File: config.mk
export PLATFORM = ihp-sg13g2
export DESIGN_NAME = bi_mem_tp_fifo_ctrl
export DESIGN_NICKNAME = d
export VERILOG_FILES = /design/src/rtl/bi_mem_tp_fifo_ctrl.sv
export SDC_FILE = /design/constraint.sdc
export NUM_CORES = 1
export LEC_CHECK = 0
export CAP_MARGIN = 20
export CORE_MARGIN = 24
export CORE_UTILIZATION = 40
export DETAILED_ROUTE_END_ITERATION = 16
export DONT_BUFFER_PORTS = 1
export SLEW_MARGIN = 20
export SYNTH_ARGS = -nofsm -noshare
export SYNTH_HDL_FRONTEND = slang
export SYNTH_SLANG_ARGS = --single-unit
File: constraint.sdc
create_clock -name clk_i -period 1 [get_ports clk_i]
set_input_delay 0.1 -clock clk_i [delete_from_list [all_inputs] [get_ports clk_i]]
set_output_delay 0.1 -clock clk_i [all_outputs]
set_load 0.02 [all_outputs]
File: src/rtl/bi_mem_tp_fifo_ctrl.sv
// bi_mem_tp_fifo_ctrl: valid/ready FIFO controller around an external two-port
// memory with registered read (1-cycle latency). The controller keeps a 2-entry
// output buffer that is fed by prefetch reads, so the stream runs at full rate.
// Optional build macro BI_MEM_TP_FIFO_CTRL_BYPASS_EN: when the memory and the
// read pipe are empty, a pushed word goes straight into the output buffer.
`timescale 1ns/1ps
module bi_mem_tp_fifo_ctrl #(
  parameter int WIDTH  = 16,
  parameter int HEIGHT = 16,
  localparam int AW    = $clog2(HEIGHT),
  localparam int LW    = $clog2(HEIGHT+3)
) (
  input  logic             clk_i,
  input  logic             rst_i,
  input  logic             inValid_i,
  output logic             inReady_o,
  input  logic [WIDTH-1:0] inData_i,
  output logic             outValid_o,
  input  logic             outReady_i,
  output logic [WIDTH-1:0] outData_o,
  output logic             memWriteEnable_o,
  output logic [AW-1:0]    memWriteAddr_o,
  output logic [WIDTH-1:0] memWriteData_o,
  output logic             memReadEnable_o,
  output logic [AW-1:0]    memReadAddr_o,
  input  logic [WIDTH-1:0] memReadData_i,
  output logic [LW-1:0]    level_o
);

  logic [AW-1:0]          wr_ptr, rd_ptr;
  logic [AW:0]            mem_count;
  logic                   pend;
  logic [1:0]             ob_count;
  logic [1:0][WIDTH-1:0]  ob_data;

  logic       push, pop, issue, bypass, mem_wr;
  logic [1:0] ob_left;
  logic [2:0] occ;

  // Strobes are gated by reset so nothing reaches the memory while held in
  // reset, even though inReady_o reads 1 there.
  assign inReady_o  = mem_count < (AW+1)'(HEIGHT);
  assign push       = rst_i && inValid_i && inReady_o;
  assign outValid_o = ob_count != 2'd0;
  assign pop        = outValid_o && outReady_i;
  assign outData_o  = ob_data[0];

  // Buffer entries left after this cycle's pop, and that plus the read in flight.
  assign ob_left = ob_count - {1'b0, pop};
  assign occ     = {1'b0, ob_count} + {2'b0, pend} - {2'b0, pop};

  // Issue only when the result is guaranteed a free slot when it lands.
  assign issue = rst_i && (mem_count != '0) && (occ <= 3'd1);

`ifdef BI_MEM_TP_FIFO_CTRL_BYPASS_EN
  // Nothing older is in memory or in flight, so skipping memory keeps order.
  assign bypass = push && (mem_count == '0) && !pend && (ob_left < 2'd2);
`else
  assign bypass = 1'b0;
`endif

  assign mem_wr           = push && !bypass;
  assign memWriteEnable_o = mem_wr;
  assign memWriteAddr_o   = wr_ptr;
  assign memWriteData_o   = inData_i;
  assign memReadEnable_o  = issue;
  assign memReadAddr_o    = rd_ptr;

  assign level_o = LW'(mem_count) + LW'(pend) + LW'(ob_count);

  // Memory-side bookkeeping: pointers, occupancy and the read-in-flight flag.
  always_ff @(posedge clk_i or negedge rst_i) begin
    if (!rst_i) begin
      wr_ptr    <= '0;
      rd_ptr    <= '0;
      mem_count <= '0;
      pend      <= 1'b0;
    end else begin
      if (mem_wr) wr_ptr <= wr_ptr + 1'b1;
      if (issue)  rd_ptr <= rd_ptr + 1'b1;
      mem_count <= mem_count + {{AW{1'b0}}, mem_wr} - {{AW{1'b0}}, issue};
      pend      <= issue;
    end
  end

  // Output buffer: shift on pop, then append the landing read (or bypassed
  // word) behind whatever remains; the later assignment wins on overlap.
  always_ff @(posedge clk_i or negedge rst_i) begin
    if (!rst_i) begin
      ob_count <= 2'd0;
      ob_data  <= '0;
    end else begin
      ob_count <= ob_left + {1'b0, (pend || bypass)};
      if (pop) ob_data[0] <= ob_data[1];
      if (pend)        ob_data[ob_left[0]] <= memReadData_i;
      else if (bypass) ob_data[ob_left[0]] <= inData_i;
    end
  end

endmodule
Word level (Yosys, flattened, before mapping)
Index checks and enable logic that the tools add are counted.
{ "word_totals": {"register_bits": 48, "output_inout_bits": 49, "wordCells": 34} }
{ "op_classes": {"add_sub_neg": 10, "order_cmp": 4, "muxes": 5, "reduce_logical": 8} }
{ "ops": {"columns": ["cell", "n"], "rows": [
  ["bitwise mux 32 bit", 1],
  ["two-way mux 16 bit", 2],
  ["two-way mux 32 bit", 1],
  ["demux 16 bit (select 1 bit)", 1],
  ["adder 5 x 1 -> 5 bit", 2],
  ["adder 4 x 1 -> 4 bit (second input constant)", 2],
  ["logical AND 1 bit", 6],
  ["adder 5 x 2 -> 5 bit", 1],
  ["less-than comparator 5 bit (second input constant)", 1],
  ["nonzero test 5 bit", 1],
  ["subtractor 5 x 1 -> 5 bit", 1],
  ["adder 2 x 1 -> 3 bit", 1],
  ["less-or-equal comparator 3 x 1 -> 1 bit (second input constant)", 1],
  ["subtractor 3 x 1 -> 3 bit", 1],
  ["adder 2 x 1 -> 2 bit", 1],
  ["less-than comparator 1 x 2 -> 1 bit (second input constant)", 1],
  ["nonzero test 2 bit", 1],
  ["subtractor 2 x 1 -> 2 bit", 1],
  ["greater-or-equal comparator 1 bit (second input constant)", 1]
]} }

Logic depth before layout (Yosys ltp)
Gate-level depths: netlist of run 1.
{ "logic_depth": {"word_depth": 9, "mapped_depth": 7} }

Worst setup path before layout of run 1
OpenSTA, ideal clock, no wires.
{ "synth_timing": {"kind": "register to register", "start": "register pend", "end": "register mem_count[3]", "setup_time_ns": 0.124, "t_arrival_ns": 0.980, "required_ns": 0.876, "path_slack_ns": -0.103, "stages_incl_launch_ff": 8, "n_path_buf": 2, "synth_period_minus_slack_ns": 1.103, "cell_sequence": "dfrbpq_1 -> buf_16 -> nor2b_1 -> o21ai_1 -> and4_1 -> buf_8 -> mux2_2 -> xnor2_1"} }
{ "synth_via": {"elab_chain_cells": 5} }
{ "synth_lines": {"columns": ["element", "line", "source"], "rows": [
  ["start: declaration", "32", "logic pend;"],
  ["start signal: assignment", "82", "pend <= issue;"],
  ["adder 2 x 1 -> 3 bit", "50", "assign occ = {1'b0, ob_count} + {2'b0, pend} - {2'b0, pop};"],
  ["subtractor 3 x 1 -> 3 bit", "50", null],
  ["less-or-equal comparator 3 x 1 -> 1 bit", "53", "assign issue = rst_i && (mem_count != '0) && (occ <= 3'd1);"],
  ["logical AND 1 bit", "53", null],
  ["via memReadEnable_o", "24", "output logic memReadEnable_o,"],
  ["subtractor 5 x 1 -> 5 bit", "81", "mem_count <= mem_count + {{AW{1'b0}}, mem_wr} - {{AW{1'b0}}, issue};"],
  ["end signal: assignment", "81", null],
  ["end: declaration", "31", "logic [AW:0] mem_count;"]
]} }
The timed path passes the listed nets, and every way through them passes these cells.
A chain may end at the register's enable or synchronous reset.

Worst setup path in the final report of run 1
{ "layout_timing": {"start": "register pend", "end": "output memReadEnable_o"} }
{ "layout_via": {"elab_chain_cells": 4} }
{ "layout_lines": {"columns": ["element", "line"], "rows": [
  ["adder 2 x 1 -> 3 bit", "50"],
  ["subtractor 3 x 1 -> 3 bit", "50"],
  ["less-or-equal comparator 3 x 1 -> 1 bit", "53"],
  ["logical AND 1 bit", "53"],
  ["end: declaration", "24"]
]} }
Every way passes these cells.

==> flow_metrics.tcl, run 1 <==
set metrics [dict create \
    dp.cells 194 \
    pwr-share-clk_pct 9.8 \
    path_common_cell "buf_8" \
    p_seq_share_pct 54.8 \
    setup_violations 49 \
    finalPower_w 0.00861 \
    worst_slack_ns -0.288 \
    placed_cell_area_um2 4280 \
    crit_required_ns 0.90 \
    synth_top_cell_by_area "dfrbpq_1" \
    hold_viol 0 \
    combPwrFrac_pct 35.4 \
    areaGrowthSynthToFinish_pct 15.9 \
    die_h_um 153 \
    groute.usage.overall_pct 4.81 \
    synth.distinct_cells 29 \
    num_rows 27 \
    routed.top_layer "Metal4" \
    period_share_pct 129 \
    crit_path_end_kind "primary output" \
    leakage_nw 389 \
    root_buffer "buf_4" \
    vdd_drop_max_mv 11.8 \
    die_x_um 153 \
    gp_congestion 0.531 \
    wl_metal4_um 51 \
    crit_chain "buf_1 -> buf_8 -> nor2b_1 -> o21ai_1 -> and4_2 -> buf_8 -> buf_8" \
    synth_flop_cell "dfrbpq_1" \
    cts_buffers 9 \
    holdCritPathClass "in2reg" \
    worst_pin_slew_ns 0.261 \
    core_um2 10700 \
    regArea_um2 2360 \
    synth_top_area_share_pct 53.2 \
    first_pass_iters 4 \
    netlist_area_um2 4420 \
    slew_viol_final 0 \
    ys_seq_elements 48 \
    wl_metal3_um 3690 \
    clock_latency_ns 0.23 \
    intPower_w 0.00621 \
    fin_cells 249 \
    drt_iter0_drc 56 \
    drcViolationCount 0 \
    ys_top_cells_by_count "dfrbpq_1, mux2_1, buf_1" \
    rsz0062_at_grt "true" \
    wl_metal2_um 4480 \
    crit_family "buffers and inverters" \
    drive_gt1_share_pct 19.3 \
    grt_max_degree 32 \
    p_switching_w 0.00240 \
    viasPerCell 6.01 \
    crit_arrival_ns 1.19 \
    clock_path_buffers 2 \
    syn_area_per_cell_um2 21.5 \
    dpl.hpwl_um 5710 \
    fin_worst_skew_ns 0.00800 \
    rr_startpoint "pend$_DFF_PN0_" \
    fmax_ghz 0.777 \
    finalCriticalPeriod_ns 1.29 \
    portBuffers 0 \
    violations "setup timing" \
    initial_utilization_pct 41.2 \
    diodes 0 \
    cts_tree "built" \
    drv_fanout 0 \
    pre_cts_slack_ns -0.124 \
    outcome "complete, but fails checks" \
    syn-num-nets 242 \
    relSlewSlack_pct 89.6 \
    holdCritStartpoint "rst_i" \
    power_density_nw_per_um2 1680 \
    multi_input_area_um2 1640 \
    swShare_pct 27.9 \
    die-area_um2 23500 \
    yosysSeqAreaShare_pct 53.2 \
    antenna_found_initial 0 \
    cp_slowest_cell "and4_2" \
    vias 1497 \
    clkTransAtPathRegs_ns 0.05 \
    netlist_instances 206 \
    layout.filler_cells 608 \
    crit_buf_inv 4 \
    grt-ovfl-total 0 \
    ys_warn_count 1 \
    h-tree-depth 3 \
    synth_area_leaders "dfrbpq_1, mux2_1, buf_1" \
    taps 0 \
    pin_count 85 \
    drt-wirelength-per-cell_um 33.0 \
    worstPathMaxFanout 4 \
    fin_nets 280 \
    fin_util_pct 47.8 \
    ant_nets 0 \
    slowest_delay_ns 0.23 \
    clock-sinks 48 \
    first_global_vias 1623 \
    start_kind "flip-flop" \
    grt_pass1_wl_um 12100 \
    cap_violations 0 \
    crit_type "reg2out" \
    post-route-cell-area_um2 5120 \
    wl_um 8220 \
    worstSetupStartpoint "pend$_DFF_PN0_" \
]
metal layers:
metal,GRT usage (%),vias up
Metal2,12.1,696
Metal3,7.61,12
Metal5,0,-
Metal4,0.0193,0
Metal1,-,789
cells by family (layout without fill, tap and decap cells):
logic type / count (synthesis) / count (layout) / share of synthesized area (%)
mux: 50 / 50 / 20.6
simple gates: 34 / 34 / 7.55
xor+xnor: 21 / 21 / 6.89
flops: 48 / 48 / 53.2
compound gates: 8 / 8 / 1.76
buf+inv: 45 / 88 / 10.0
metrics by stage:
step                hold WS, ns  setup TNS (ns)
finish                   0.0584           -6.92
global route             0.0480           -8.97
CTS                      0.0367           -8.50
detailed placement        0.200          -0.870
global placement          0.200          -0.297
floorplan                 0.197          -0.307
sequential cells by signal, summed over array words and instances (netlist names):
signal / count
ob_count: 2
ob_data: 16
mem_count: 5
memWriteAddr_o: 4
outData_o: 16
memReadAddr_o: 4
pend: 1
path summary, 6_finish.rpt:
| check | slack, ns | cells after the start | end |
|---|---|---|---|
| setup / recovery | -0.29 | 7 | memReadEnable_o |
| hold / removal | 0.06 | 3 | mem_count[4]$_DFF_PN0_ |
| setup reg to reg | -0.27 | 8 | mem_count[3]$_DFF_PN0_ |
| hold reg to reg | 0.32 | 1 | ob_data[30]$_DFFE_PN0P_ |
| max in group asynchronous | 0.09 | 3 | ob_data[19]$_DFFE_PN0P_ |
| min in group asynchronous | 0.38 | 1 | ob_data[24]$_DFFE_PN0P_ |
cell usage in the layout, fill, tap and decap left out, drive strengths merged:
| cell | n |
|---|---|
| buf | 68 |
| mux2 | 50 |
| dfrbpq | 48 |
| dlygate4sd3 | 18 |
| xnor2 | 15 |
| nand2 | 12 |
| o21ai | 6 |
| xor2 | 6 |
| and3 | 3 |
| inv | 2 |
| or2 | 2 |
| nand3 | 2 |
| nand3b | 2 |
| nand2b | 2 |
| nand4 | 2 |
| nor2b | 2 |
| and2 | 2 |
| nor4 | 1 |
| and4 | 1 |
| nor3 | 1 |
| a22oi | 1 |
| nor2 | 1 |
| a21o | 1 |
| or4 | 1 |
worst register-to-register path, delay by kind of cell, from the launching register on:
kind            cells  stage delay [ns]
flops               1             0.21
xor+xnor            1             0.09
mux                 1             0.17
simple gates        2             0.30
compound gates      1             0.12
buf+inv             3             0.26
timing repair:
action	4_1_cts	5_1_grt
hold buffers	18	0
resized for setup	19	18
hold endpoints to repair	63	0
pin swaps	7	7
setup buffers	11	7
setup endpoints to repair	40	66
power by group through the flow:
stage               Combinational (W)  Sequential, W  Clock, W
CTS                           0.00292        0.00476  0.000871
finish                        0.00305        0.00472  0.000848
global route                  0.00331        0.00483  0.000960
floorplan                     0.00247        0.00437         0
detailed placement            0.00254        0.00478         0
global placement              0.00244        0.00474         0
area by class of cell:
cell class	count	share of cell area (%)
Multi-Input combinational cell	113	32.0
Sequential cell	48	46.0
Inverter	2	0.212
Timing Repair Buffer	70	18.2
Clock buffer	16	3.54
No activity file was read; power rests on OpenSTA's default activity.
==> run 2: changes to the inputs <==
Clock period 1 ns to 1.29 ns, I/O delays scaled along.
==> run 2 against run 1 <==
  * The flow now finishes without violations
  * Clock power is 33% lower
  * Clock-buffer cell count decreased by 7
  * Die area stayed put
  * Core utilization fell by 5.0 points
  * Cell count decreased by 14%
  * Sequential power down 22%
  * Sequential cell count unchanged
  * Global-route usage is 0.61 points lower
  * First-iteration DRC count decreased by 48%
  * Total power shrank 29%
  * Final area shrank 10%
  * Highest routed layer unchanged
==> flow_metrics.tcl, run 2 (synthesized netlist as in run 1, its figures left out) <==
set metrics [dict create \
    crit_family "compound AO/OA/AOI/OAI gates" \
    rr_endpoint "ob_data[19]$_DFFE_PN0P_" \
    post-route-cell-area_um2 4590 \
    portBuffers 0 \
    num_rows 27 \
    areaGrowthSynthToFinish_pct 3.73 \
    fin_hold_ws_ns 0.00164 \
    dpl.hpwl_um 5270 \
    drive_gt1_share_pct 11.7 \
    drcViolationCount 0 \
    worstSetupStartpoint "pend$_DFF_PN0_" \
    clock-sinks 48 \
    drt-wirelength-per-cell_um 33.7 \
    ant_nets 0 \
    gp_congestion 0.532 \
    grt-ovfl-total 0 \
    initial_utilization_pct 41.2 \
    fin_nets 252 \
    worstPathMaxFanout 5 \
    finalCriticalPeriod_ns 1.23 \
    groute.usage.overall_pct 4.20 \
    drv_fanout 0 \
    cp_slowest_cell "dfrbpq_2" \
    fmax_ghz 0.816 \
    crit_path_end_kind "primary output" \
    wl_metal2_um 3620 \
    clock_latency_ns 0.23 \
    worst_pin_slew_ns 0.242 \
    period_share_pct 95.0 \
    clock_path_buffers 2 \
    cts_buffers 9 \
    slowest_delay_ns 0.21 \
    power_density_nw_per_um2 1330 \
    core_um2 10700 \
    cap_violations 0 \
    die-area_um2 23500 \
    outcome "complete, no violations" \
    r2r_cells 6 \
    crit_buf_inv 2 \
    crit_type "reg2out" \
    root_buffer "buf_4" \
    vdd_drop_max_mv 16.6 \
    first_pass_iters 4 \
    rr_startpoint "ob_count[0]$_DFF_PN0_" \
    start_kind "flip-flop" \
    hold_viol 0 \
    crit_required_ns 1.16 \
    final_common_cell "mux2_1" \
    wl_metal3_um 3580 \
    relSlewSlack_pct 90.3 \
    layout_common_cells "mux2_1, dfrbpq_1, buf_1" \
    viasPerCell 6.20 \
    crit_chain "a21o_1 -> o21ai_1 -> o21ai_1 -> buf_2 -> nand2b_1 -> xnor2_1 -> buf_2" \
    fin_util_pct 42.8 \
    routed.top_layer "Metal4" \
    setup_violations 0 \
    cts_tree "built" \
    wl_metal4_um 10 \
    crit_arrival_ns 1.10 \
    wl_um 7210 \
    clkTransAtPathRegs_ns 0.05 \
    slew_viol_final 0 \
    diodes 0 \
    die_h_um 153 \
    vias 1326 \
    grt_max_degree 51 \
    holdCritPathClass "in2async" \
    fin_worst_skew_ns 0.00687 \
    rsz0062_at_grt "true" \
    pin_count 85 \
    leakage_nw 414 \
    h-tree-depth 3 \
    antenna_found_initial 0 \
    placed_cell_area_um2 4150 \
    first_global_vias 1422 \
    finalPower_w 0.00609 \
    die_x_um 153 \
    taps 0 \
    r2r_setup_slack_ns 0.12 \
    grt_pass1_wl_um 10600 \
    drt_iter0_drc 29 \
]
## run 2: changes by cell type in the layout (fill, tap and decap cells not counted), moves of 2 or more
cell           before  now
buf_1              33   23
buf_4              11    9
dlygate4sd3_1      18   12
buf_2              10    5
buf_8              14    2
## run 2: cell type report
class,instances,area [µm²]
Fill cell,624,6140
Sequential cell,48,2360
Multi-Input combinational cell,113,1630
Timing Repair Buffer,42,455
Clock buffer,9,131
Inverter,2,10.9
## run 2: where the power goes
| part | internal (W) | switching (W) | total [W] |
|---|---|---|---|
| Clock | 0.000257 | 0.000310 | 0.000567 |
| Sequential | 0.00308 | 0.000581 | 0.00366 |
| Combinational | 0.00108 | 0.000783 | 0.00187 |
| Total | 0.00442 | 0.00167 | 0.00609 |
## run 2: per-stage QoR
stage | setup TNS (ns) | std cells | worst slack [ns]
4_1_cts | 0 | 195 | 0.00527
3_3_place_gp | 0 | 180 | 0.105
6_report | 0 | 214 | 0.0643
2_1_floorplan | 0 | 206 | 0.187
3_5_place_dp | 0 | 180 | 0.0938
5_1_grt | -0.0398 | 214 | -0.0292
## run 2: worst max path at each step
stage                                    endpoint  slack, ns  depth (start not counted)
after global placement    ob_data[22]$_DFFE_PN0P_       0.10                          5
after floorplan            mem_count[3]$_DFF_PN0_       0.19                          7
final                                  level_o[4]       0.06                          7
after global routing                   level_o[4]      -0.03                          7
after CTS                              level_o[4]      0.005                          6
after detailed placement  ob_data[22]$_DFFE_PN0P_       0.09                          5
## run 2: timing repair
action                                  4_1_cts  5_1_grt
endpoints found under the setup margin        4        4
hold endpoints to repair                      2       18
hold buffers                                  1       11
gates resized for setup                       4        2
setup buffers                                 5        8
pin swaps                                     1        5
## run 2: per-layer routing
layer | vias up | GRT usage, %
Metal1 | 723 | -
Metal2 | 601 | 9.24
Metal3 | 2 | 7.70
Metal4 | 0 | 0
Metal5 | - | 0
==> run 3: changes to the inputs <==
Settings changed: SETUP_SLACK_MARGIN set to 0.1.
==> run 3 against run 2 <==
  * The run now ends with hold timing unresolved
  * Core utilization increased by 0.51 points
  * Total power rose by 1.3%
  * Global-route usage about the same
  * Clock skew is 0.0013 ns higher
  * Via count up 2.4%
  * Sequential power barely moved
  * Clock-buffer cell count did not move
  * Non-clock buffer count is 1 higher
  * First-iteration DRC count is 10% higher
  * Clock power barely moved
  * Wire length rose by 1.9%
  * Critical path type unchanged
  * Critical endpoint unchanged
==> flow_metrics.tcl, run 3 (synthesized netlist as in run 1, its figures left out) <==
set metrics [dict create \
    taps 0 \
    gp_congestion 0.532 \
    power_density_nw_per_um2 1330 \
    vdd_drop_max_mv 21.7 \
    ant_nets 0 \
    cap_violations 0 \
    finalPower_w 0.00617 \
    leakage_nw 413 \
    pin_count 85 \
    cts_tree "built" \
    period_share_pct 94.7 \
    start_kind "flip-flop" \
    hold_viol 3 \
    wl_metal2_um 3700 \
    dpl.hpwl_um 5270 \
    first_pass_iters 4 \
    slowest_delay_ns 0.21 \
    num_rows 27 \
    first_global_vias 1433 \
    fin_util_pct 43.3 \
    core_um2 10700 \
    drv_fanout 0 \
    worst_pin_slew_ns 0.239 \
    worstPathMaxFanout 5 \
    clkTransAtPathRegs_ns 0.05 \
    initial_utilization_pct 41.2 \
    final_common_cell "mux2_1" \
    violations "hold timing" \
    h-tree-depth 3 \
    r2r_setup_slack_ns 0.14 \
    fin_worst_skew_ns 0.00819 \
    crit_type "reg2out" \
    die-area_um2 23500 \
    wl_um 7340 \
    clock-sinks 48 \
    cts_buffers 9 \
    fin_cells 215 \
    crit_required_ns 1.16 \
    rsz0062_at_grt "true" \
    wl_metal4_um 30 \
    drt_iter0_drc 32 \
    outcome "complete, but fails checks" \
    fin_hold_ws_ns -0.00165 \
    portBuffers 0 \
    die_h_um 153 \
    crit_arrival_ns 1.09 \
    worst_slack_ns 0.0680 \
    die_x_um 153 \
    r2r_cells 6 \
    relSlewSlack_pct 90.5 \
    tns_ns 0 \
    layout_common_cells "mux2_1, dfrbpq_1, buf_1" \
    diodes 0 \
    wl_metal3_um 3610 \
    drive_gt1_share_pct 14.9 \
    viasPerCell 6.32 \
    drcViolationCount 0 \
    grt_max_degree 51 \
    grt_pass1_wl_um 10600 \
    crit_chain "a21o_1 -> o21ai_1 -> o21ai_1 -> buf_2 -> nand2b_1 -> xnor2_1 -> buf_2" \
    cp_slowest_cell "dfrbpq_2" \
    clock_latency_ns 0.23 \
    dp.cells 180 \
    vias 1358 \
    root_buffer "buf_4" \
    groute.usage.overall_pct 4.24 \
    fin_nets 253 \
    fmax_ghz 0.818 \
    crit_path_end_kind "primary output" \
    antenna_found_initial 0 \
    holdCritPathClass "in2async" \
    finalCriticalPeriod_ns 1.22 \
    pre_cts_slack_ns 0.0938 \
    grt-ovfl-total 0 \
    setup_violations 0 \
    drt-wirelength-per-cell_um 34.1 \
    slew_viol_final 0 \
    clock_path_buffers 2 \
    areaGrowthSynthToFinish_pct 4.97 \
]
==> run 3: changes by cell type in the layout (fill, tap and decap cells not counted), sizes merged <==
cell	delta
buf	+1
==> run 3: final cells by class <==
class                           instances  area, µm²
Sequential cell                        48       2360
Clock buffer                            9        131
Inverter                                2       10.9
Timing Repair Buffer                   43        506
Fill cell                             619       6090
Multi-Input combinational cell        113       1630
==> run 3: routing by layer <==
layer | GRT usage, % | up-vias | part of all wire [%]
Metal5 | 0 | - | 0
Metal4 | 0 | 0 | 0.41
Metal3 | 7.74 | 6 | 49
Metal2 | 9.38 | 626 | 50
Metal1 | - | 726 | -
==> run 3: through the flow <==
step                cell area, µm²  hold WS, ns
finish                        4640     -0.00165
CTS                           4360      0.00269
detailed placement            4150        0.252
global route                  4640     0.000433
global placement              4150        0.254
floorplan                     4420        0.226
==> run 3: worst max-delay path, delay by kind of cell (launching register included) <==
family | cells | cell delay, ns
buffers and inverters | 2 | 0.21
AOI/OAI and AO/OA | 3 | 0.28
and+or+nand+nor | 1 | 0.07
xor gates and xnor gates | 1 | 0.10
DFF | 1 | 0.21
==> run 3: path summary, 6_finish.rpt <==
path	start	to
min in group clk_i	memReadData_i[10]	outData_o[10]$_DFF_PN0_
worst min-delay path	rst_i	mem_count[0]$_DFF_PN0_
worst min register to register	ob_data[18]$_DFFE_PN0P_	ob_data[18]$_DFFE_PN0P_
max in group asynchronous	rst_i	memWriteAddr_o[0]$_DFFE_PN0P_
worst max register to register	pend$_DFF_PN0_	mem_count[1]$_DFF_PN0_
worst max-delay path	pend$_DFF_PN0_	level_o[4]
==> run 3: power by group <==
group          switching, W  internal (W)
Sequential         0.000582       0.00308
Clock              0.000313      0.000257
Combinational      0.000794       0.00114
==> run 3: timing repair <==
action | 4_1_cts | 5_1_grt
hold buffers | 1 | 11
setup buffers | 6 | 8
gates resized for setup | 5 | 8
endpoints found under the hold margin | 2 | 18
endpoints found under the setup margin | 8 | 32
gates cloned | 0 | 0
pin swaps | 4 | 8
